The PDK used here is IHP SG13G2 with a modified .lib file: the timing, capacitance and power values were changed, while the .lef, .gds and wire RC files are unchanged. All results below are for the modified .lib, and differ from what the original PDK gives.

<file path="config.mk">
export PLATFORM = ihp-sg13g2
export DESIGN_NAME = mem_stage_ctrl
export DESIGN_NICKNAME = d
export VERILOG_FILES = /design/src/rtl/mem_ctrl_pkg.sv /design/src/rtl/mem_stage_ctrl_sat_counter.sv /design/src/rtl/mem_stage_ctrl.sv
export SDC_FILE = /design/constraint.sdc
export NUM_CORES = 1
export LEC_CHECK = 0
export BUFFER_PORTS_ARGS = -buffer_cell sg13g2_buf_1
export CORE_AREA = 25 25 187 174
export CTS_BUF_LIST = sg13g2_buf_16
export DETAILED_ROUTE_END_ITERATION = 10
export DIE_AREA = 0 0 212 199
export LIB_FILES = /design/modified/sg13g2_stdcell_typ_1p20V_25C.lib
export PLACE_DENSITY = 0.53
export SYNTH_ARGS = -nofsm -noshare
export SYNTH_HDL_FRONTEND = slang
export SYNTH_SLANG_ARGS = --single-unit
</file>
<file path="constraint.sdc">
create_clock -name CLK -period 1.44 [get_ports CLK]
set_input_delay 0.072 -clock CLK [delete_from_list [all_inputs] [get_ports CLK]]
set_output_delay 0.072 -clock CLK [all_outputs]
set_load 0.02 [all_outputs]
</file>
<file path="src/rtl/mem_ctrl_pkg.sv">
// Shared types and decode helpers for the MEM-stage controller.
// Defines the FSM state encoding and the load/store request decode.
package mem_ctrl_pkg;

    typedef enum logic [1:0] {
        IDLE   = 2'd0,
        WAIT   = 2'd1,
        DONE   = 2'd2,
        HALTED = 2'd3
    } mem_state_t;

    typedef struct packed {
        logic ren;
        logic wen;
    } dreq_t;

    // Both dREN and dWEN set is illegal; the load wins so a store is never issued by accident.
    function automatic dreq_t decode_req(input logic valid, input logic ren, input logic wen);
        dreq_t r;
        r.ren = valid & ren;
        r.wen = valid & wen & ~ren;
        return r;
    endfunction

endpackage

</file>
<file path="src/rtl/mem_stage_ctrl_sat_counter.sv">
// Saturating up-counter with enable and asynchronous active-high reset.
// Holds at all-ones instead of wrapping.
module sat_counter #(
    parameter int CNT_W = 32
) (
    input  logic             clk_i,
    input  logic             rst_i,
    input  logic             en_i,
    output logic [CNT_W-1:0] count_o
);

    logic [CNT_W-1:0] count_q;
    logic [CNT_W-1:0] count_d;

    function automatic logic [CNT_W-1:0] sat_inc(input logic [CNT_W-1:0] v);
        if (&v) begin
            return v;
        end
        return v + 1'b1;
    endfunction

    always_comb begin
        count_d = count_q;
        if (en_i) begin
            count_d = sat_inc(count_q);
        end
    end

    always_ff @(posedge clk_i or posedge rst_i) begin
        if (rst_i) begin
            count_q <= '0;
        end else begin
            count_q <= count_d;
        end
    end

    assign count_o = count_q;

endmodule

</file>
<file path="src/rtl/mem_stage_ctrl.sv">
// MEM-stage dcache request controller feeding the MEM/WB register.
// Issues loads/stores, holds hit data across pipeline stalls, and freezes on HALT.
module mem_stage_ctrl
    import mem_ctrl_pkg::*;
#(
    parameter int WORD_W = 32,
    parameter int CNT_W  = 32
) (
    input  logic              CLK,
    input  logic              RST,
    input  logic              valid_EX_MEM,
    input  logic              dREN_EX_MEM,
    input  logic              dWEN_EX_MEM,
    input  logic              halt_EX_MEM,
    input  logic [WORD_W-1:0] result_EX_MEM,
    input  logic [WORD_W-1:0] dmemstore_EX_MEM,
    input  logic              pipe_stall,
    input  logic              dhit,
    input  logic [WORD_W-1:0] dmemload_cache,
    output logic              dmemREN,
    output logic              dmemWEN,
    output logic [WORD_W-1:0] dmemaddr,
    output logic [WORD_W-1:0] dmemstore,
    output logic [WORD_W-1:0] dmemload,
    output logic              enable_MEM_WB,
    output logic              flush_MEM_WB,
    output logic              mem_stall,
    output logic              halted,
    output logic [CNT_W-1:0]  stall_cycles
);

    mem_state_t        state_q, state_d;
    logic [WORD_W-1:0] hold_q, hold_d;

    dreq_t             req;
    logic              memop;
    logic              ren_w, wen_w, en_w, flush_w, stall_w, halted_w;
    logic [WORD_W-1:0] addr_w, store_w, load_w;

    assign req   = decode_req(valid_EX_MEM, dREN_EX_MEM, dWEN_EX_MEM);
    assign memop = req.ren | req.wen;

    // Outputs are forced low during reset so an in-flight request drops immediately.
    always_comb begin
        state_d  = state_q;
        hold_d   = hold_q;
        ren_w    = 1'b0;
        wen_w    = 1'b0;
        en_w     = 1'b0;
        flush_w  = 1'b0;
        stall_w  = 1'b0;
        halted_w = 1'b0;
        addr_w   = '0;
        store_w  = '0;
        load_w   = '0;
        if (!RST) begin
            case (state_q)
                IDLE, WAIT: begin
                    ren_w   = req.ren;
                    wen_w   = req.wen;
                    addr_w  = result_EX_MEM;
                    store_w = dmemstore_EX_MEM;
                    load_w  = dmemload_cache;
                    if (memop) begin
                        if (!dhit) begin
                            stall_w = 1'b1;
                            flush_w = 1'b1;
                            state_d = WAIT;
                        end else if (!pipe_stall) begin
                            en_w    = 1'b1;
                            state_d = IDLE;
                        end else begin
                            hold_d  = dmemload_cache;
                            state_d = DONE;
                        end
                    end else begin
                        en_w    = ~pipe_stall;
                        state_d = IDLE;
                    end
                end
                DONE: begin
                    // Request already completed; never reissue it while waiting on the pipe.
                    addr_w = result_EX_MEM;
                    load_w = hold_q;
                    en_w   = ~pipe_stall;
                    if (!pipe_stall) begin
                        state_d = IDLE;
                    end
                end
                HALTED: begin
                    halted_w = 1'b1;
                    stall_w  = 1'b1;
                    load_w   = hold_q;
                end
                default: state_d = IDLE;
            endcase
            if (valid_EX_MEM && halt_EX_MEM && en_w) begin
                state_d = HALTED;
            end
        end
    end

    always_ff @(posedge CLK or posedge RST) begin
        if (RST) begin
            state_q <= IDLE;
            hold_q  <= '0;
        end else begin
            state_q <= state_d;
            hold_q  <= hold_d;
        end
    end

    sat_counter #(
        .CNT_W(CNT_W)
    ) u_stall_cnt (
        .clk_i  (CLK),
        .rst_i  (RST),
        .en_i   (stall_w && (state_q != HALTED)),
        .count_o(stall_cycles)
    );

    assign dmemREN       = ren_w;
    assign dmemWEN       = wen_w;
    assign dmemaddr      = addr_w;
    assign dmemstore     = store_w;
    assign dmemload      = load_w;
    assign enable_MEM_WB = en_w;
    assign flush_MEM_WB  = flush_w;
    assign mem_stall     = stall_w;
    assign halted        = halted_w;

endmodule
</file>
<file path="ihp-sg13g2_excerpts/config.mk">
# Excerpt of ihp-sg13g2/config.mk
# The design's config.mk overrides what is set with ?=.
export DONT_USE_CELLS += \
sg13g2_lgcp_1 \
sg13g2_sighold \
sg13g2_slgcp_1 \
sg13g2_dfrbp_2
export MIN_ROUTING_LAYER    ?= Metal2
export MAX_ROUTING_LAYER    ?= Metal5
</file>
<file path="ihp-sg13g2_excerpts/tech.lef">
# Excerpt of ihp-sg13g2/lef/sg13g2_tech.lef
LAYER Metal1
  TYPE ROUTING ;
  DIRECTION HORIZONTAL ;
  PITCH 0.42 ;
  WIDTH 0.16 ;
END Metal1
LAYER Metal2
  TYPE ROUTING ;
  DIRECTION VERTICAL ;
  PITCH 0.48 ;
  WIDTH 0.20 ;
END Metal2
LAYER Metal3
  TYPE ROUTING ;
  DIRECTION HORIZONTAL ;
  PITCH 0.42 ;
  WIDTH 0.20 ;
END Metal3
LAYER Metal4
  TYPE ROUTING ;
  DIRECTION VERTICAL ;
  PITCH 0.48 ;
  WIDTH 0.20 ;
END Metal4
LAYER Metal5
  TYPE ROUTING ;
  DIRECTION HORIZONTAL ;
  PITCH 0.42 ;
  WIDTH 0.20 ;
END Metal5
# Excerpt of ihp-sg13g2/lef/sg13g2_stdcell.lef
SITE CoreSite
  CLASS CORE ;
  SIZE 0.48 BY 3.78 ;
END CoreSite
</file>
<file path="ihp-sg13g2_excerpts/setRC.tcl">
# Excerpt of ihp-sg13g2/setRC.tcl
# kohm/um and pF/um, for estimates until the routed wires are extracted.
set_layer_rc -layer Metal2 -resistance 2.53519E-03 -capacitance 1.69121E-04
set_layer_rc -layer Metal3 -resistance 1.54329E-03 -capacitance 1.82832E-04
set_layer_rc -layer Metal4 -resistance 6.31424E-04 -capacitance 1.66454E-04
set_layer_rc -layer Metal5 -resistance 6.84051E-04 -capacitance 8.57431E-05
set_wire_rc -signal -resistance 2.07259E-03 -capacitance 1.73072E-04
set_wire_rc -clock -resistance 2.48603E-03 -capacitance 1.44812E-04
</file>
<file path="ihp-sg13g2_excerpts/modified/cells.lib">
/* Modified .lib (not the original IHP SG13G2 values) */
/* An excerpt, not the whole library; the values are the modified ones that the flow read. It holds,
   for a selection of cell families, the type with the most instances after synthesis of the first
   run. It also covers part of the worst setup path after layout of the first run. Some of that
   path's arcs have their delay table, with only the index points near the path's slews and loads.
   Where several tables fit an arc's edges, the slowest sets its delay; tables that set no delay on
   this path are left out. Further tables are examples, with their first few index points only.
   Other cells, attributes and tables are omitted. */
/* /design/modified/sg13g2_stdcell_typ_1p20V_25C.lib (modified) */
library (sg13g2_stdcell_typ_1p20V_25C) {
  delay_model : table_lookup;
  capacitive_load_unit (1,pf);
  leakage_power_unit : "1pW";
  time_unit : "1ns";
  voltage_unit : "1V";
  nom_voltage : 1.2;
  power_lut_template (POWER_7x7ds1) {
    variable_1 : input_transition_time;
    variable_2 : total_output_net_capacitance;
  }
  lu_table_template (TIMING_DELAY_7x7ds1) {
    variable_1 : input_net_transition;
    variable_2 : total_output_net_capacitance;
  }
  power_lut_template (passive_POWER_7x1ds1) {
    variable_1 : input_transition_time;
  }
  cell (sg13g2_a21oi_1) {
    area : 9.072;
    cell_leakage_power : 123.635;
    pin (Y) {
      direction : "output";
      function : "!((A1*A2)+B1)";
      timing () {
        related_pin : "B1";
        timing_sense : negative_unate;
        timing_type : combinational;
        when : "(A1 * !A2)";
        cell_rise (TIMING_DELAY_7x7ds1) {
          index_1 ("0.0966, 0.174");
          index_2 ("0.039, 0.0648");
          values ( \
            "0.16717, 0.249538", \
            "0.186173, 0.268517" \
          );
        }
      }
    }
    pin (A1) {
      direction : "input";
      capacitance : 0.00310434;
    }
    pin (A2) {
      direction : "input";
      capacitance : 0.00314097;
    }
    pin (B1) {
      direction : "input";
      capacitance : 0.00296464;
    }
  }
  cell (sg13g2_and2_1) {
    area : 9.072;
    cell_leakage_power : 207.791;
    pin (X) {
      direction : "output";
      function : "(A*B)";
      timing () {
        related_pin : "A";
        timing_sense : positive_unate;
        timing_type : combinational;
        cell_rise (TIMING_DELAY_7x7ds1) {
          index_1 ("0.0186, 0.0966");
          index_2 ("0.001, 0.0234");
          values ( \
            "0.0424304, 0.0864525", \
            "0.0630318, 0.107677" \
          );
        }
      }
      internal_power () {
        related_pin : "B";
        rise_power (POWER_7x7ds1) {
          index_1 ("0.0186, 0.0966");
          index_2 ("0.001, 0.0234, 0.039");
          values ( \
            "0.00603917, 0.00635022, 0.00635203", \
            "0.00584864, 0.00612708, 0.00620153" \
          );
        }
      }
    }
    pin (A) {
      direction : "input";
      capacitance : 0.00231373;
    }
    pin (B) {
      direction : "input";
      capacitance : 0.00230787;
    }
  }
  cell (sg13g2_buf_1) {
    area : 7.2576;
    cell_leakage_power : 179.817;
    pin (X) {
      direction : "output";
      function : "A";
      timing () {
        related_pin : "A";
        timing_sense : positive_unate;
        timing_type : combinational;
        cell_rise (TIMING_DELAY_7x7ds1) {
          index_1 ("0.0966, 0.174, 0.3294, 0.6408");
          index_2 ("0.001, 0.0234, 0.039");
          values ( \
            "0.0464656, 0.0835677, 0.10801", \
            "0.0581213, 0.0956362, 0.120032", \
            "0.0744285, 0.113514, 0.137864", \
            "0.0963514, 0.139444, 0.163586" \
          );
        }
      }
    }
    pin (A) {
      direction : "input";
      capacitance : 0.00221812;
    }
  }
  cell (sg13g2_dfrbpq_1) {
    area : 48.9888;
    cell_leakage_power : 469.675;
    pin (Q) {
      direction : "output";
      function : "IQ";
      timing () {
        related_pin : "CLK";
        timing_sense : non_unate;
        timing_type : rising_edge;
        cell_fall (TIMING_DELAY_7x7ds1) {
          index_1 ("0.0186, 0.0966");
          index_2 ("0.001, 0.0234");
          values ( \
            "0.118799, 0.161021", \
            "0.147758, 0.190077" \
          );
        }
      }
    }
    pin (CLK) {
      direction : "input";
      capacitance : 0.00326822;
      internal_power () {
        rise_power (passive_POWER_7x1ds1) {
          index_1 ("0.0186, 0.0966");
          values ( \
            "0.00894791, 0.00863501" \
          );
        }
      }
    }
    pin (D) {
      direction : "input";
      capacitance : 0.00167515;
    }
    pin (RESET_B) {
      direction : "input";
      capacitance : 0.00600226;
    }
    ff (IQ,IQN) {
      clear : "RESET_B'";
      clocked_on : "CLK";
      next_state : "D";
    }
  }
  cell (sg13g2_inv_1) {
    area : 5.4432;
    cell_leakage_power : 86.9444;
    pin (Y) {
      direction : "output";
      function : "!(A)";
      timing () {
        related_pin : "A";
        timing_sense : negative_unate;
        timing_type : combinational;
        cell_rise (TIMING_DELAY_7x7ds1) {
          index_1 ("0.0186, 0.0966");
          index_2 ("0.001, 0.0234");
          values ( \
            "0.0154235, 0.0636727", \
            "0.0298751, 0.0955342" \
          );
        }
      }
    }
    pin (A) {
      direction : "input";
      capacitance : 0.0030395;
    }
  }
  cell (sg13g2_mux2_1) {
    area : 18.144;
    cell_leakage_power : 455.727;
    pin (X) {
      direction : "output";
      function : "(!S*A0)+(S*A1)";
      timing () {
        related_pin : "A0";
        timing_sense : positive_unate;
        timing_type : combinational;
        cell_rise (TIMING_DELAY_7x7ds1) {
          index_1 ("0.0186, 0.0966");
          index_2 ("0.001, 0.0234");
          values ( \
            "0.0458799, 0.0868911", \
            "0.0665036, 0.107708" \
          );
        }
      }
      internal_power () {
        related_pin : "S";
        rise_power (POWER_7x7ds1) {
          index_1 ("0.0186, 0.0966, 0.174");
          index_2 ("0.001, 0.0234, 0.039");
          values ( \
            "0.0061722, 0.00643101, 0.00644971", \
            "0.00611009, 0.00635578, 0.00639549", \
            "0.00608888, 0.00628642, 0.0063283" \
          );
        }
      }
    }
    pin (A0) {
      direction : "input";
      capacitance : 0.00361472;
    }
    pin (A1) {
      direction : "input";
      capacitance : 0.00374999;
    }
    pin (S) {
      direction : "input";
      capacitance : 0.0065654;
    }
  }
  cell (sg13g2_nand2_1) {
    area : 7.2576;
    cell_leakage_power : 124.306;
    pin (Y) {
      direction : "output";
      function : "!(A*B)";
    }
    pin (A) {
      direction : "input";
      capacitance : 0.00366513;
    }
    pin (B) {
      direction : "input";
      capacitance : 0.00378221;
    }
  }
  cell (sg13g2_nand4_1) {
    area : 10.8864;
    pin (Y) {
      direction : "output";
      function : "!(A*B*C*D)";
      timing () {
        related_pin : "D";
        timing_sense : negative_unate;
        timing_type : combinational;
        cell_fall (TIMING_DELAY_7x7ds1) {
          index_1 ("0.0186, 0.0966");
          index_2 ("0.001, 0.0234");
          values ( \
            "0.0522625, 0.164361", \
            "0.0685402, 0.182691" \
          );
        }
      }
    }
    pin (A) {
      direction : "input";
      capacitance : 0.00364621;
    }
    pin (B) {
      direction : "input";
      capacitance : 0.00382313;
    }
    pin (C) {
      direction : "input";
      capacitance : 0.00384692;
    }
    pin (D) {
      direction : "input";
      capacitance : 0.00380916;
    }
  }
  cell (sg13g2_nor2_1) {
    area : 7.2576;
    cell_leakage_power : 97.8497;
    pin (Y) {
      direction : "output";
      function : "!(A+B)";
      timing () {
        related_pin : "A";
        timing_sense : negative_unate;
        timing_type : combinational;
        cell_rise (TIMING_DELAY_7x7ds1) {
          index_1 ("0.0186, 0.0966");
          index_2 ("0.001, 0.0234, 0.039");
          values ( \
            "0.0352362, 0.14525, 0.220665", \
            "0.0551129, 0.171394, 0.247062" \
          );
        }
      }
    }
    pin (A) {
      direction : "input";
      capacitance : 0.00316231;
    }
    pin (B) {
      direction : "input";
      capacitance : 0.00303582;
    }
  }
  cell (sg13g2_o21ai_1) {
    area : 9.072;
    cell_leakage_power : 170.964;
    pin (Y) {
      direction : "output";
      function : "!((A1+A2)*B1)";
      timing () {
        related_pin : "A1";
        timing_sense : negative_unate;
        timing_type : combinational;
        cell_rise (TIMING_DELAY_7x7ds1) {
          index_1 ("0.0186, 0.0966");
          index_2 ("0.001, 0.0234, 0.039");
          values ( \
            "0.0507995, 0.169957, 0.251548", \
            "0.0724647, 0.194584, 0.276391" \
          );
        }
      }
    }
    pin (A1) {
      direction : "input";
      capacitance : 0.00407958;
    }
    pin (A2) {
      direction : "input";
      capacitance : 0.00404213;
    }
    pin (B1) {
      direction : "input";
      capacitance : 0.00388365;
    }
  }
  cell (sg13g2_or3_1) {
    area : 12.7008;
    pin (X) {
      direction : "output";
      function : "(A+B+C)";
      timing () {
        related_pin : "A";
        timing_sense : positive_unate;
        timing_type : combinational;
        cell_fall (TIMING_DELAY_7x7ds1) {
          index_1 ("0.0186, 0.0966");
          index_2 ("0.001, 0.0234");
          values ( \
            "0.123657, 0.193355", \
            "0.148775, 0.218617" \
          );
        }
      }
    }
    pin (A) {
      direction : "input";
      capacitance : 0.00233481;
    }
    pin (B) {
      direction : "input";
      capacitance : 0.00227487;
    }
    pin (C) {
      direction : "input";
      capacitance : 0.00216277;
    }
  }
  cell (sg13g2_or4_1) {
    area : 14.5152;
    cell_leakage_power : 150.172;
    pin (X) {
      direction : "output";
      function : "(A+B+C+D)";
    }
    pin (A) {
      direction : "input";
      capacitance : 0.00232906;
    }
    pin (B) {
      direction : "input";
      capacitance : 0.00224744;
    }
    pin (C) {
      direction : "input";
      capacitance : 0.00221795;
    }
    pin (D) {
      direction : "input";
      capacitance : 0.00214406;
    }
  }
  cell (sg13g2_xnor2_1) {
    area : 14.5152;
    cell_leakage_power : 188.924;
    pin (Y) {
      direction : "output";
      function : "!(A^B)";
      timing () {
        related_pin : "B";
        timing_sense : positive_unate;
        timing_type : combinational;
        when : "A";
        cell_fall (TIMING_DELAY_7x7ds1) {
          index_1 ("0.0186, 0.0966, 0.174");
          index_2 ("0.001, 0.0234");
          values ( \
            "0.0539549, 0.122393", \
            "0.0779685, 0.148216", \
            "0.093561, 0.164676" \
          );
        }
      }
    }
    pin (A) {
      direction : "input";
      capacitance : 0.0069148;
    }
    pin (B) {
      direction : "input";
      capacitance : 0.00625862;
    }
  }
}
</file>
Results with the modified .lib:
# [Word-level counts from Yosys, hierarchy flattened]
# Index checks and enable logic that the tools add are counted.
[word_totals] regBits=66 inputBits=104 output_inout_bits=134 elab_cells=62
[classes] add_sub_neg=1 eq_ne=6 muxes=33 bitwise=7 n_reduce_logical=12
[op_table] operator="two-way mux 32 bit" count=6
[op_table] operator="one-hot mux 32 bit (2 select lines)" count=1
[op_table] operator="adder 32 x 1 -> 32 bit (second input constant)" count=1
[op_table] operator="AND reduction 32 bit" count=1
[op_table] operator="two-way mux 1 bit" count=18
[op_table] operator="two-way mux 2 bit" count=5
[op_table] operator="AND reduction 5 bit" count=1
[op_table] operator="== test 2 bit (second input constant)" count=2
[op_table] operator="inequality test 2 bit (second input constant)" count=2
[op_table] operator="one-hot mux 1 bit (2 select lines)" count=2
[op_table] operator="one-hot mux 2 bit (2 select lines)" count=1
[op_table] operator="OR reduction 2 bit" count=2
[op_table] operator="bitwise AND 1 bit" count=3
[op_table] operator="logical AND 1 bit" count=3
[op_table] operator="inequality test 3 bit (second input constant)" count=1
[op_table] operator="NOT 1 bit" count=3
[op_table] operator="AND reduction 3 bit" count=1
[op_table] operator="nonzero test 3 bit" count=1
[op_table] operator="OR reduction 3 bit" count=1
[op_table] operator="== test 2 x 1 -> 1 bit (second input constant)" count=1
[op_table] operator="zero test 2 bit" count=1
[op_table] operator="AND reduction 2 bit" count=1
[op_table] operator="bitwise OR 1 bit" count=1

# [Depth between registers and ports, before layout]
# Gate-level depths: netlist of the first run.
[depth] word_depth=10 mapped_depth=9 depth_no_buf=5

# [Hierarchy]
# Synthesis of the first run repeated with hierarchy kept, for this count alone.
[hier_totals] hier_cells=432 area_unflattened_um2=6885.6
[by_module_without_submodules] mod="mem_stage_ctrl" n_inst=1 cells_each=278 area_each_um2=4091.4 seq_area_each_um2=1665.6
[by_module_without_submodules] mod="sat_counter" n_inst=1 cells_each=154 area_each_um2=2794.2 seq_area_each_um2=1567.6

# [Worst setup path after synthesis of the first run]
# OpenSTA, ideal clock, no wires.
[synth_timing] path_kind="register to register" start="reg u_stall_cnt.count_q[8] (netlist: u_stall_cnt.count_o[8])" end="reg u_stall_cnt.count_q[19] (netlist: u_stall_cnt.count_o[19])" setup_time_ns=0.093 t_arrival_ns=0.908 required_ns=1.347 setup_slack_ns=0.438 stages_incl_launch_ff=6 n_path_buf=0 period_less_slack_ns=1.002 cell_sequence="dfrbpq_1 nand4_1 or3_1 nor4_2 nand3_1 xnor2_1"
[synth_between] elab_chain_cells=5 word_cells_on_any_way=7 classes_between="add/sub: 1; eq/ne: 1; mux: 3; reduce/logical: 2"
[synth_rtl] element="from (decl)" line_no="mem_stage_ctrl_sat_counter.sv:12" text="logic [CNT_W-1:0] count_q;"
[synth_rtl] element="from (signal assigned)" line_no="mem_stage_ctrl_sat_counter.sv:33" text="count_q <= count_d;"
[synth_rtl] element="parallel branches: the longest is 5 deep, another holds adder 32 x 1 -> 32 bit"
# Parallel ways; which one is timed is not known. The select of a mux whose other input is x is not followed.
# A chain may end at the register's enable or synchronous reset.

# [Final worst setup path of the first run]
[layout_timing] start="reg state_q[1]" end="reg u_stall_cnt.count_q[14] (netlist: u_stall_cnt.count_o[14])"
[layout_between] elab_chain_cells=6 word_cells_on_any_way=9 classes_between="eq/ne: 3; mux: 2; reduce/logical: 4"
[layout_rtl] element="from (decl)" line_no="mem_stage_ctrl.sv:32" text="mem_state_t state_q, state_d;"
[layout_rtl] element="from (signal assigned)" line_no="mem_stage_ctrl.sv:108" text="state_q <= state_d;"
[layout_rtl] element="== test 2 x 1 -> 1 bit or zero test 2 bit (tied branches)" line_no="mem_stage_ctrl.sv:57" text="case (state_q)"
[layout_rtl] element="OR reduction 2 bit" line_no="mem_stage_ctrl.sv:57"
[layout_rtl] element="one-hot mux 1 bit (2 select lines)" line_no="mem_stage_ctrl.sv:57"
[layout_rtl] element="two-way mux 1 bit" line_no="mem_stage_ctrl.sv:56" text="if (!RST) begin"
[layout_rtl] element="logical AND 1 bit (*)" line_no="mem_stage_ctrl.sv:118" text=".en_i (stall_w && (state_q != HALTED)),"
[layout_rtl] element="AND reduction 2 bit (no line) (*)"
# Every way passes the cells marked *; elsewhere a longest branch is shown, timed or not.

# [Cells and area after synthesis of the first run, for the excerpt's cell types]
[synth_cell_usage] cell_type="and2_1" count=70 total_area_um2=635.0
[synth_cell_usage] cell_type="dfrbpq_1" count=66 total_area_um2=3233.3
[synth_cell_usage] cell_type="nand2_1" count=46 total_area_um2=333.8
[synth_cell_usage] cell_type="a21oi_1" count=44 total_area_um2=399.2
[synth_cell_usage] cell_type="mux2_1" count=35 total_area_um2=635.0
[synth_cell_usage] cell_type="buf_1" count=26 total_area_um2=188.7
[synth_cell_usage] cell_type="nor2_1" count=16 total_area_um2=116.1
[synth_cell_usage] cell_type="inv_1" count=14 total_area_um2=76.2
[synth_cell_usage] cell_type="xnor2_1" count=13 total_area_um2=188.7
[synth_cell_usage] cell_type="nand4_1" count=11 total_area_um2=119.8
[synth_cell_usage] cell_type="o21ai_1" count=7 total_area_um2=63.5
[synth_cell_usage] cell_type="or4_1" count=3 total_area_um2=43.5
[synth_cell_usage] cell_type="or3_1" count=3 total_area_um2=38.1
[synth_cell_usage] cell_type="types not in the excerpt (15)" count=86 total_area_um2=910.8
[synth_cell_usage] cell_type="all cells" count=440 total_area_um2=6981.8

# [Slew, load and delay along the final worst setup path of the first run]
# Extracted parasitics: loads include the wires, and delays are computed at the effective capacitance, not at the whole load.
[layout_path_start] path_kind="register to register" launch_clk_at_ns=0.1129
[layout_arcs] cell_type="dfrbpq_1" pins="CLK -> Q" edge_in_out="rise -> fall" input_wire_delay_ns=0.0000 input_slew_ns=0.0132 fanout=2 load_cap_pF=0.0076 arc_delay_ns=0.1292 t_out_ns=0.2420
[layout_arcs] cell_type="or3_1" pins="A -> X" edge_in_out="fall -> fall" input_wire_delay_ns=0.0000 input_slew_ns=0.0248 fanout=4 load_cap_pF=0.0199 arc_delay_ns=0.1842 t_out_ns=0.4263
[layout_arcs] cell_type="or4_1" pins="B -> X" edge_in_out="fall -> fall" input_wire_delay_ns=0.0004 input_slew_ns=0.0814 fanout=4 load_cap_pF=0.0244 arc_delay_ns=0.2717 t_out_ns=0.6984
[layout_arcs] cell_type="a21oi_1" pins="B1 -> Y" edge_in_out="fall -> rise" input_wire_delay_ns=0.0005 input_slew_ns=0.0996 fanout=7 load_cap_pF=0.0417 arc_delay_ns=0.1760 t_out_ns=0.8749
[layout_arcs] cell_type="buf_1" pins="A -> X" edge_in_out="rise -> rise" input_wire_delay_ns=0.0008 input_slew_ns=0.1988 fanout=4 load_cap_pF=0.0188 arc_delay_ns=0.0906 t_out_ns=0.9663
[layout_arcs] cell_type="nand4_1" pins="D -> Y" edge_in_out="rise -> fall" input_wire_delay_ns=0.0001 input_slew_ns=0.0484 fanout=1 load_cap_pF=0.0069 arc_delay_ns=0.0882 t_out_ns=1.0546
[layout_arcs] cell_type="xnor2_1" pins="B -> Y" edge_in_out="fall -> fall" input_wire_delay_ns=0.0001 input_slew_ns=0.0722 fanout=1 load_cap_pF=0.0023 arc_delay_ns=0.0744 t_out_ns=1.1290
[layout_capture] t_arrival_ns=1.1290 required_ns=1.4546 setup_slack_ns=0.3256

Results with the modified .lib:
==> results of run 1 <==
worst max path at each step:
stage,slack [ps],start,endpoint
final,330,state_q[1]$_DFFE_PP0P_,u_stall_cnt.count_o[14]$_DFFE_PP0P_
after global routing,220,state_q[1]$_DFFE_PP0P_,u_stall_cnt.count_o[14]$_DFFE_PP0P_
after CTS,320,state_q[1]$_DFFE_PP0P_,u_stall_cnt.count_o[14]$_DFFE_PP0P_
after detailed placement,320,state_q[1]$_DFFE_PP0P_,u_stall_cnt.count_o[14]$_DFFE_PP0P_
after global placement,350,dhit,u_stall_cnt.count_o[14]$_DFFE_PP0P_
after floorplan,110,RST,hold_q[0]$_DFFE_PP0P_
state kept, by name (all words and copies together) (netlist names):
name and flops:
u_stall_cnt.count_o 32, state_q 2, hold_q 32
logic make-up after synthesis:
logic type                after synthesis  share of synthesized area, %
and+or+nand+nor                       220                          28.5
xor gates and xnor gates               18                          3.74
muxes                                  35                          9.10
buffers and inverters                  47                          5.12
AOI/OAI and AO/OA                      54                          7.20
DFF                                    66                          46.3
through the flow:
stage	cell area, um2	utilization (%)	power (mW)	setup WS (ps)
final	9630	40.5	7.22	326
after global routing	9630	40.5	7.56	218
after CTS	9630	40.5	7.30	319
after detailed placement	8780	36.9	4.70	322
after global placement	8780	36.9	4.68	348
after floorplan	6980	-	4.07	107
where the power goes:
| part | switching, mW | internal [mW] |
|---|---|---|
| sequential | 0.205 | 2.58 |
| clock | 0.730 | 1.82 |
| combinational | 1.12 | 0.773 |
worst max-delay path, stage by stage (launching register included):
cell and delay, ps:
dfrbpq_1 130, or3_1 180, or4_1 270, a21oi_1 180, buf_1 90, nand4_1 90
xnor2_1 70
final cells by class:
| type | instances | area, um2 | share of cell area [%] |
|---|---|---|---|
| clock inverter | 14 | 76.2 | 0.792 |
| timing repair buffer | 286 | 2080 | 21.6 |
| clock buffer | 17 | 771 | 8.01 |
| multi-input combinational | 327 | 3390 | 35.2 |
| sequential | 66 | 3230 | 33.6 |
| inverter | 14 | 76.2 | 0.792 |
cells in the final DEF, fill, tap and decap left out, types with 11 or more instances in the layout:
cell and count:
nand3_1 12, nor2_1 16, xnor2_1 13, dfrbpq_1 66
nand4_1 11, a21oi_1 44, and2_1 70, mux2_1 35
buf_1 285, buf_16 17, nand2_1 46, nand2b_1 34
inv_1 28
metal layers:
| metal | vias to the layer above | track usage (%) | share of wire, % | wire length, um |
|---|---|---|---|---|
| Metal5 | - | 0 | 0 | 0 |
| Metal4 | 0 | 0.0315 | 0.64 | 134 |
| Metal3 | 31 | 10.2 | 44 | 9260 |
| Metal2 | 1766 | 16.2 | 55 | 11400 |
| Metal1 | 2070 | - | - | - |
==> PnR_summary.wiki, run 1 <==
{| class="wikitable"
! Metric !! Value
|-
| Number of stages on the worst hold path || 2
|-
| Global-route usage over all layers || 6.43%
|-
| Data arrival, critical path || 1130 ps
|-
| Average instance area after synthesis || 15.9 um2
|-
| Most used standard cell by instance count after synthesis || and2_1
|-
| Power per cell area || 750 mW/mm2
|-
| Fmax || 897 MHz
|-
| Minimum clock period after layout || 1110 ps
|-
| Effective utilization at floorplan || 29.4%
|-
| Fraction of the yosys area taken by sequential cells || 46.3%
|-
| Count of cells along the worst register-to-register path || 6
|-
| Area delta synth->final || 37.9%
|-
| Number of tap cells inserted || 0
|-
| Setup CP Type || flip-flop to flip-flop
|-
| Top flip-flop cell by instance count after synthesis || dfrbpq_1
|-
| Global-route wire length before repair || 30200 um
|-
| Placer congestion estimate || 0.607
|-
| Cts-stage hold buffer count || 0
|-
| Htree depth || 4
|-
| Reg-to-reg critical path startpoint || state_q[1]$_DFFE_PP0P_
|-
| Core outline area || 0.0238 mm2
|-
| Category of the worst setup path launch point || flip-flop
|-
| Vias in the first global route || 4075
|-
| Post-Layout Cell Count || 724
|-
| Count of different cell masters after synthesis || 28
|-
| Setup total negative slack || 0 ps
|-
| Setup slack of the most critical reg-to-reg path || 330 ps
|-
| Largest net degree at the start of global routing || 17
|-
| Cell types occupying the most area after synthesis || dfrbpq_1 (46%), and2_1 (9.1%), mux2_1 (9.1%)
|-
| Overall routed net length || 20800 um
|-
| Placed cell count || 693
|-
| Quantity of I/O buffers inserted on ports || 237
|-
| Io pins || 238
|-
| Synthesized instance count || 440
|-
| Via count of the routed design || 3867
|-
| Clock buffer count from CTS || 17
|-
| Number of antenna violations at the first check in global routing || 0
|-
| Fraction of layout instances using a drive strength above 1 || 2.90%
|-
| Summed instance area of the synthesized netlist || 0.00698 mm2
|-
| Maximum vdd drop || 7.09 mV
|-
| Clock Tree Buf Depth || 2
|-
| Post-CTS Setup Repair Bufs || 0
|-
| Placed wire-length estimate after detailed placement || 17900 um
|-
| Die Y-Extent || 199 um
|-
| Clock net sink count || 66
|-
| Setup Viol. Count Final || 0
|-
| Number of filler instances in the final layout || 1525
|-
| Commonest cells post-synth || and2_1 (70), dfrbpq_1 (66), nand2_1 (46)
|-
| Count of final hold-check violations || 0
|-
| Via/cell ratio || 5.34
|-
| Top fanout value on the critical path || 7
|-
| Placement row count || 39
|-
| Critical R2R Capture || u_stall_cnt.count_o[14]$_DFFE_PP0P_
|-
| Required time of the critical path || 1450 ps
|-
| Leakage power of the design || 1070 nW
|-
| Number of DRC violations after detailed routing || 0
|-
| Clock tree from TritonCTS || built
|-
| Area of the die || 0.0422 mm2
|-
| Pins over their fanout limit || 1
|-
| ANT nets after route || 0
|-
| Slew Limit Fails || 0
|-
| Post-Route Hold Slack || 85.8 ps
|-
| Setup repair after global routing missed its margin || no
|-
| Clock latency on the worst-skew pair || 110 ps
|-
| Beginning of the worst hold path || dmemload_cache[29]
|-
| Buffer type at the clock tree root || buf_16
|-
| Worst slew slack as a fraction of its limit || 90.3%
|-
| Classification of the worst-slack hold path || primary input to flip-flop
|-
| Ant. Diodes || 0
|-
| Nets in the synthesized netlist || 544
|-
| Post-DR wirelength/cell || 28.8 um
|-
| Worst setup skew after layout || 9.84 ps
|-
| Run status || finished with violations
|-
| Violated checks || max-fanout violations
|-
| Initial DRT Pass Iterations || 4
|-
| Count of cells resized by post-cts repair || 0
|-
| Overflow left after global routing || 0
|-
| FF+latch count, synth || 66
|-
| Total number of yosys warnings || 1
|-
| Kind of capture point of the worst setup path || flip-flop
|-
| Clock transition at the registers of the reported paths || 10 ps
|-
| Die Wd || 212 um
|-
| Hold Crit Endpoint || hold_q[29]$_DFFE_PP0P_
|-
| Fraction of post-synthesis cell area in the top cell type by area || 46.3%
|-
| 1st-iter DRT viols || 90
|-
| Leading area contributor after synthesis || dfrbpq_1
|-
| Number of nets in the layout || 816
|-
| Total of max-cap violations || 0
|-
| Fraction of the cycle the final worst path needs || 77.4%
|-
| Slew at the pin closest to its max-slew limit || 243 ps
|}
No activity file was read; power rests on OpenSTA's default activity.
==> run 2, diff against run 1 <==
==> constraint.sdc (replaced) <==
create_clock -name CLK -period 1.1 [get_ports CLK]
set_input_delay 0.055 -clock CLK [delete_from_list [all_inputs] [get_ports CLK]]
set_output_delay 0.055 -clock CLK [all_outputs]
set_load 0.02 [all_outputs]
Results with the modified .lib:
==> PnR_summary.wiki, run 2 (synthesis gave the netlist of run 1 again) <==
{| class="wikitable"
! Metric !! Value
|-
| Total of max-cap violations || 0 (unchanged)
|-
| Leading cell type in the layout, fill and taps excluded || buf_1 (unchanged)
|-
| Largest incremental delay on the critical path || 260 ps (was 270 ps)
|-
| Initial DRT Pass Iterations || 4 (unchanged)
|-
| Number of filler instances in the final layout || 1521 (was 1525)
|-
| Leakage power of the design || 1070 nW (about the same)
|-
| Post-DR wirelength/cell || 29.0 um (was 28.8 um)
|-
| Leading cell types in the layout, fill and taps excluded || buf_1 (287), and2_1 (70), dfrbpq_1 (66), nand2_1 (46), a21oi_1 (44) (was buf_1 (285), and2_1 (70), dfrbpq_1 (66), nand2_1 (46), a21oi_1 (44))
|-
| Power per cell area || 978 mW/mm2 (was 750 mW/mm2)
|-
| Placer congestion estimate || 0.607 (about the same)
|-
| Via/cell ratio || 5.37 (was 5.34)
|-
| Clock transition at the registers of the reported paths || 10 ps (about the same)
|-
| Worst slack after detailed placement || 108 ps (was 322 ps)
|-
| Clock tree from TritonCTS || built (unchanged)
|-
| Core outline area || 0.0238 mm2 (unchanged)
|-
| Die Y-Extent || 199 um (unchanged)
|-
| Setup CP Type || flip-flop to flip-flop (unchanged)
|-
| Violated checks || max-fanout violations (unchanged)
|-
| Global-route wire length before repair || 31000 um (was 30200 um)
|-
| Placed inst area || 0.00885 mm2 (was 0.00878 mm2)
|-
| Worst setup skew after layout || 3.31 ps (was 9.84 ps)
|-
| ANT nets after route || 0 (unchanged)
|-
| Number of stages on the worst hold path || 2 (unchanged)
|-
| Vias in the first global route || 4143 (was 4075)
|-
| Buffer type at the clock tree root || buf_16 (unchanged)
|-
| Overall routed net length || 21200 um (was 20800 um)
|-
| Minimum clock period after layout || 974 ps (was 1110 ps)
|-
| Count of final hold-check violations || 0 (unchanged)
|-
| Setup total negative slack || 0 ps (unchanged)
|-
| Multi-input gate area || 0.00339 mm2 (unchanged)
|-
| Clock buffer count from CTS || 17 (unchanged)
|-
| Chain of cells forming the critical path || nand3_1, or4_1, nor4_2, buf_1, nand3_1, xnor2_1 (was or3_1, or4_1, a21oi_1, buf_1, nand4_1, xnor2_1)
|-
| Category of the worst setup path launch point || flip-flop (unchanged)
|-
| 1st-iter DRT viols || 108 (was 90)
|-
| Clock Tree Buf Depth || 2 (unchanged)
|-
| Io pins || 238 (unchanged)
|-
| Die Wd || 212 um (unchanged)
|-
| Slew Limit Fails || 0 (unchanged)
|-
| Area delta synth->final || 39.0% (was 37.9%)
|-
| Effective utilization at floorplan || 29.4% (unchanged)
|-
| Number of tap cells inserted || 0 (unchanged)
|-
| Fraction of layout instances using a drive strength above 1 || 3.69% (was 2.90%)
|-
| Htree depth || 4 (unchanged)
|-
| Number of nets in the layout || 823 (was 816)
|-
| Classification of the worst-slack hold path || primary input to flip-flop (unchanged)
|-
| Overflow left after global routing || 0 (unchanged)
|-
| Setup Viol. Count Final || 0 (unchanged)
|-
| Cts-stage hold buffer count || 0 (unchanged)
|-
| Via count of the routed design || 3928 (was 3867)
|-
| Placed wire-length estimate after detailed placement || 18200 um (was 17900 um)
|-
| Fmax || 1030 MHz (was 897 MHz)
|-
| Count of cells resized by post-cts repair || 0 (unchanged)
|-
| Area of the die || 0.0422 mm2 (unchanged)
|-
| Top fanout value on the critical path || 6 (was 7)
|-
| Setup repair after global routing missed its margin || no (unchanged)
|-
| Global-route usage over all layers || 6.62% (was 6.43%)
|-
| Number of antenna violations at the first check in global routing || 0 (unchanged)
|-
| Clock net sink count || 66 (unchanged)
|-
| Required time of the critical path || 1120 ps (was 1450 ps)
|-
| Largest net degree at the start of global routing || 17 (unchanged)
|-
| Cell with the largest stage delay on the worst path || or4_1 (unchanged)
|-
| Slew at the pin closest to its max-slew limit || 222 ps (was 243 ps)
|-
| Number of DRC violations after detailed routing || 0 (unchanged)
|-
| Run status || finished with violations (unchanged)
|-
| Area used by sequential logic in the layout || 0.00323 mm2 (unchanged)
|-
| Clock latency on the worst-skew pair || 110 ps (about the same)
|-
| Data arrival, critical path || 990 ps (was 1130 ps)
|-
| Maximum vdd drop || 17.4 mV (was 7.09 mV)
|-
| Final design area excluding fillers || 0.00970 mm2 (was 0.00963 mm2)
|-
| Worst slew slack as a fraction of its limit || 91.2% (was 90.3%)
|-
| Quantity of I/O buffers inserted on ports || 237 (unchanged)
|-
| Pins over their fanout limit || 1 (unchanged)
|-
| Cell mode on critical path || nand3_1
|-
| Count of cells along the worst register-to-register path || 6 (unchanged)
|-
| Fraction of the cycle the final worst path needs || 88.5% (was 77.4%)
|-
| PnR worst setup slack || 126 ps (was 326 ps)
|-
| Post-CTS Setup Repair Bufs || 0 (unchanged)
|-
| Ant. Diodes || 0 (unchanged)
|-
| Kind of capture point of the worst setup path || flip-flop (unchanged)
|-
| Placement row count || 39 (unchanged)
|}
run 2: final timing paths:
kind / from / to / slack (ps)
setup / recovery: u_stall_cnt.count_o[2]$_DFFE_PP0P_ / u_stall_cnt.count_o[19]$_DFFE_PP0P_ / 130
hold / removal: dmemload_cache[3] / hold_q[3]$_DFFE_PP0P_ / 70
setup reg to reg: u_stall_cnt.count_o[2]$_DFFE_PP0P_ / u_stall_cnt.count_o[19]$_DFFE_PP0P_ / 130
hold reg to reg: u_stall_cnt.count_o[14]$_DFFE_PP0P_ / u_stall_cnt.count_o[14]$_DFFE_PP0P_ / 220
max in group asynchronous: RST / hold_q[28]$_DFFE_PP0P_ / 580
min in group asynchronous: RST / hold_q[15]$_DFFE_PP0P_ / 270
run 2: cell type report:
cell class              count  share of cell area, %
repair buffers            293                   22.2
inverters                  14                  0.804
clock buffers              17                   7.95
flip-flops and latches     66                   33.3
multi-input cells         327                   35.0
clock inverters            14                  0.785
run 2: through the flow:
stage          total power [mW]  hold slack (ps)  util, %  cells
6_report                   9.49             73.4     40.8    731
5_1_grt                    9.95             56.6     40.8    731
4_1_cts                    9.59             54.2     40.8    731
3_5_place_dp               6.19              183     37.2    700
3_3_place_gp               6.15              182     37.2    700
2_1_floorplan              5.32              138        -    440
run 2: worst max-delay path: cells and delay by family (launching register included):
| family | cells | cell delay [ps] |
|---|---|---|
| flip-flops | 1 | 170 |
| buffers and inverters | 1 | 90 |
| AND/OR/NAND/NOR | 4 | 560 |
| XOR/XNOR | 1 | 70 |
run 2: power breakdown:
part	switching [mW]	internal [mW]
Sequential	0.273	3.37
Clock	0.947	2.38
Combinational	1.48	1.03
Total	2.70	6.79
run 2: per-layer routing:
layer | routed length (um) | GRT usage [%]
Metal2 | 11500 | 16.2
Metal4 | 214 | 0
Metal3 | 9420 | 10.9
Metal5 | 4 | 0
==> run 3, diff against run 2 <==
==> constraint.sdc (replaced) <==
create_clock -name CLK -period 1.1 [get_ports CLK]
set_input_delay 0.055 -clock CLK [delete_from_list [all_inputs] [get_ports CLK]]
set_output_delay 0.055 -clock CLK [all_outputs]
set_load 0.005 [all_outputs]
Results with the modified .lib:
==> PnR_summary.wiki, run 3 (synthesis gave the netlist of run 1 again) <==
{| class="wikitable"
! Metric !! Value
|-
| Violated checks || max-fanout violations (unchanged)
|-
| Number of stages on the worst hold path || 2 (unchanged)
|-
| Fraction of the cycle the final worst path needs || 91.0% (was 88.5%)
|-
| Setup repair after global routing missed its margin || no (unchanged)
|-
| Power per cell area || 927 mW/mm2 (was 978 mW/mm2)
|-
| Post-Layout Cell Count || 735 (was 731)
|-
| Placed cell count || 704 (was 700)
|-
| Initial DRT Pass Iterations || 4 (unchanged)
|-
| Internal power component || 6.77 mW (was 6.79 mW)
|-
| Clock net sink count || 66 (unchanged)
|-
| Logic pwr share || 23.1% (was 26.4%)
|-
| Reg-to-reg critical path startpoint || state_q[1]$_DFFE_PP0P_ (was u_stall_cnt.count_o[2]$_DFFE_PP0P_)
|-
| Clock buffer count from CTS || 17 (unchanged)
|-
| Classification of the worst-slack hold path || primary input to flip-flop (unchanged)
|-
| Clock latency on the worst-skew pair || 110 ps (about the same)
|-
| Data arrival, critical path || 1020 ps (was 990 ps)
|-
| Pins over their fanout limit || 1 (unchanged)
|-
| Clock tree from TritonCTS || built (unchanged)
|-
| Number of nets in the layout || 827 (was 823)
|-
| Run status || finished with violations (unchanged)
|-
| Leakage power of the design || 1070 nW (about the same)
|-
| Cts-stage hold buffer count || 0 (unchanged)
|-
| Placer congestion estimate || 0.608 (was 0.607)
|-
| Worst slew slack as a fraction of its limit || 90.7% (was 91.2%)
|-
| Required time of the critical path || 1120 ps (about the same)
|-
| Largest net degree at the start of global routing || 17 (unchanged)
|-
| ANT nets after route || 0 (unchanged)
|-
| Via/cell ratio || 5.23 (was 5.37)
|-
| Clock transition at the registers of the reported paths || 10 ps (about the same)
|-
| Placement row count || 39 (unchanged)
|-
| Fmax || 999 MHz (was 1030 MHz)
|-
| Maximum vdd drop || 16.9 mV (was 17.4 mV)
|-
| Worst setup skew after layout || 6.87 ps (was 3.31 ps)
|-
| Setup CP Type || flip-flop to flip-flop (unchanged)
|-
| Core outline area || 0.0238 mm2 (unchanged)
|-
| Slew at the pin closest to its max-slew limit || 233 ps (was 222 ps)
|-
| Minimum clock period after layout || 1000 ps (was 974 ps)
|-
| Timing startpoint of the critical path || state_q[1]$_DFFE_PP0P_ (was u_stall_cnt.count_o[2]$_DFFE_PP0P_)
|-
| Io pins || 238 (unchanged)
|-
| Cell with the largest stage delay on the worst path || or4_1 (unchanged)
|-
| Clock network fraction of total power || 36.6% (was 35.1%)
|-
| Switching power of the nets || 2.28 mW (was 2.70 mW)
|-
| Count of cells resized by post-cts repair || 0 (unchanged)
|-
| Setup Viol. Count Final || 0 (unchanged)
|-
| Number of tap cells inserted || 0 (unchanged)
|-
| Portion of total power attributed to sequential cells || 40.3% (was 38.4%)
|-
| Overall routed net length || 20800 um (was 21200 um)
|-
| Setup slack of the most critical reg-to-reg path || 100 ps (was 130 ps)
|-
| Kind of capture point of the worst setup path || flip-flop (unchanged)
|-
| Quantity of I/O buffers inserted on ports || 237 (unchanged)
|-
| Area used by sequential logic in the layout || 0.00323 mm2 (unchanged)
|-
| Post-CTS Setup Repair Bufs || 0 (unchanged)
|-
| Die Wd || 212 um (unchanged)
|-
| Leading cell type in the layout, fill and taps excluded || buf_1 (unchanged)
|-
| Global-route usage over all layers || 6.52% (was 6.62%)
|-
| Ant. Diodes || 0 (unchanged)
|-
| Category of the worst setup path launch point || flip-flop (unchanged)
|-
| Timing endpoint of the critical path || u_stall_cnt.count_o[13]$_DFFE_PP0P_ (was u_stall_cnt.count_o[19]$_DFFE_PP0P_)
|-
| Effective utilization at floorplan || 29.4% (unchanged)
|-
| Overflow left after global routing || 0 (unchanged)
|-
| Fraction of the core area covered by cells at the end of the flow || 41.1% (was 40.8%)
|-
| Slew Limit Fails || 0 (unchanged)
|-
| Critical R2R Capture || u_stall_cnt.count_o[13]$_DFFE_PP0P_ (was u_stall_cnt.count_o[19]$_DFFE_PP0P_)
|-
| Number of antenna violations at the first check in global routing || 0 (unchanged)
|-
| Die Y-Extent || 199 um (unchanged)
|-
| Chain of cells forming the critical path || or3_1, or4_1, a21oi_1, buf_1, nand3_1, xnor2_1 (was nand3_1, or4_1, nor4_2, buf_1, nand3_1, xnor2_1)
|-
| 1st-iter DRT viols || 119 (was 108)
|-
| Clock Tree Buf Depth || 2 (unchanged)
|-
| Post-DR wirelength/cell || 28.4 um (was 29.0 um)
|-
| Htree depth || 4 (unchanged)
|-
| Buffer type at the clock tree root || buf_16 (unchanged)
|-
| Switching part of the total power || 25.2% (was 28.4%)
|-
| Area of the die || 0.0422 mm2 (unchanged)
|-
| Fraction of layout instances using a drive strength above 1 || 3.67% (was 3.69%)
|-
| Placed wire-length estimate after detailed placement || 18100 um (was 18200 um)
|-
| Leading cell types in the layout, fill and taps excluded || buf_1 (291), and2_1 (70), dfrbpq_1 (66), nand2_1 (46), a21oi_1 (44) (was buf_1 (287), and2_1 (70), dfrbpq_1 (66), nand2_1 (46), a21oi_1 (44))
|-
| Global-route wire length before repair || 30500 um (was 31000 um)
|-
| Count of cells along the worst register-to-register path || 6 (unchanged)
|-
| Area delta synth->final || 39.9% (was 39.0%)
|-
| Number of filler instances in the final layout || 1515 (was 1521)
|-
| Multi-input gate area || 0.00339 mm2 (unchanged)
|-
| Count of final hold-check violations || 0 (unchanged)
|-
| Setup total negative slack || 0 ps (unchanged)
|-
| Via count of the routed design || 3843 (was 3928)
|-
| Total of max-cap violations || 0 (unchanged)
|-
| Vias in the first global route || 4107 (was 4143)
|-
| Number of DRC violations after detailed routing || 0 (unchanged)
|-
| Top fanout value on the critical path || 7 (was 6)
|-
| Post-Route Hold Slack || 71.8 ps (was 73.4 ps)
|-
| Largest incremental delay on the critical path || 250 ps (was 260 ps)
|}
run 3: changes by cell type in the layout (fill, tap and decap cells not counted):
cell and change:
buf_4 +1, buf_8 +2, buf_1 +4, buf_2 -3
run 3: critical path, delay by kind of cell (launching register included):
| family | cells | cell delay (ps) |
|---|---|---|
| buffers and inverters | 1 | 70 |
| AO/OA/AOI/OAI | 1 | 170 |
| flip-flops | 1 | 130 |
| XOR/XNOR | 1 | 70 |
| AND/OR/NAND/NOR | 3 | 470 |
run 3: stage by stage:
step	instance area, um2	setup slack (ps)	power (mW)
final	9770	98.9	9.05
after global routing	9770	9.67	9.51
after CTS	9770	92.9	9.16
after detailed placement	8920	92.3	5.77
after global placement	8920	111	5.75
after floorplan	6980	105	4.89
run 3: how the worst min path moves through the flow:
| stage | slack, ps | from | to |
|---|---|---|---|
| floorplan | 130 | pipe_stall | enable_MEM_WB |
| global placement | 180 | dmemload_cache[13] | hold_q[13]$_DFFE_PP0P_ |
| detailed placement | 180 | dmemload_cache[20] | hold_q[20]$_DFFE_PP0P_ |
| CTS | 60 | dmemload_cache[8] | hold_q[8]$_DFFE_PP0P_ |
| global route | 30 | dmemload_cache[22] | hold_q[22]$_DFFE_PP0P_ |
| finish | 70 | dmemload_cache[8] | hold_q[8]$_DFFE_PP0P_ |
run 3: cell type report:
cell class | instances | area share, %
Inverter | 14 | 0.799
Clock inverter | 14 | 0.780
Sequential cell | 66 | 33.1
Clock buffer | 17 | 7.90
Timing Repair Buffer | 297 | 22.7
Multi-Input combinational cell | 327 | 34.7
run 3: per-layer routing:
metal   vias up  GRT usage, %  wire (um)
Metal4        0             0        206
Metal3       42          10.4       9110
Metal5        -             0          0
Metal1     2094             -          -
Metal2     1707          16.3      11500
run 3: power groups by stage:
stage,logic [mW],clock network (mW),registers [mW]
after floorplan,1.30,0,3.60
after CTS,2.14,3.37,3.65
after detailed placement,2.11,0,3.67
after global routing,2.36,3.45,3.70
after global placement,2.10,0,3.65
final,2.09,3.31,3.65
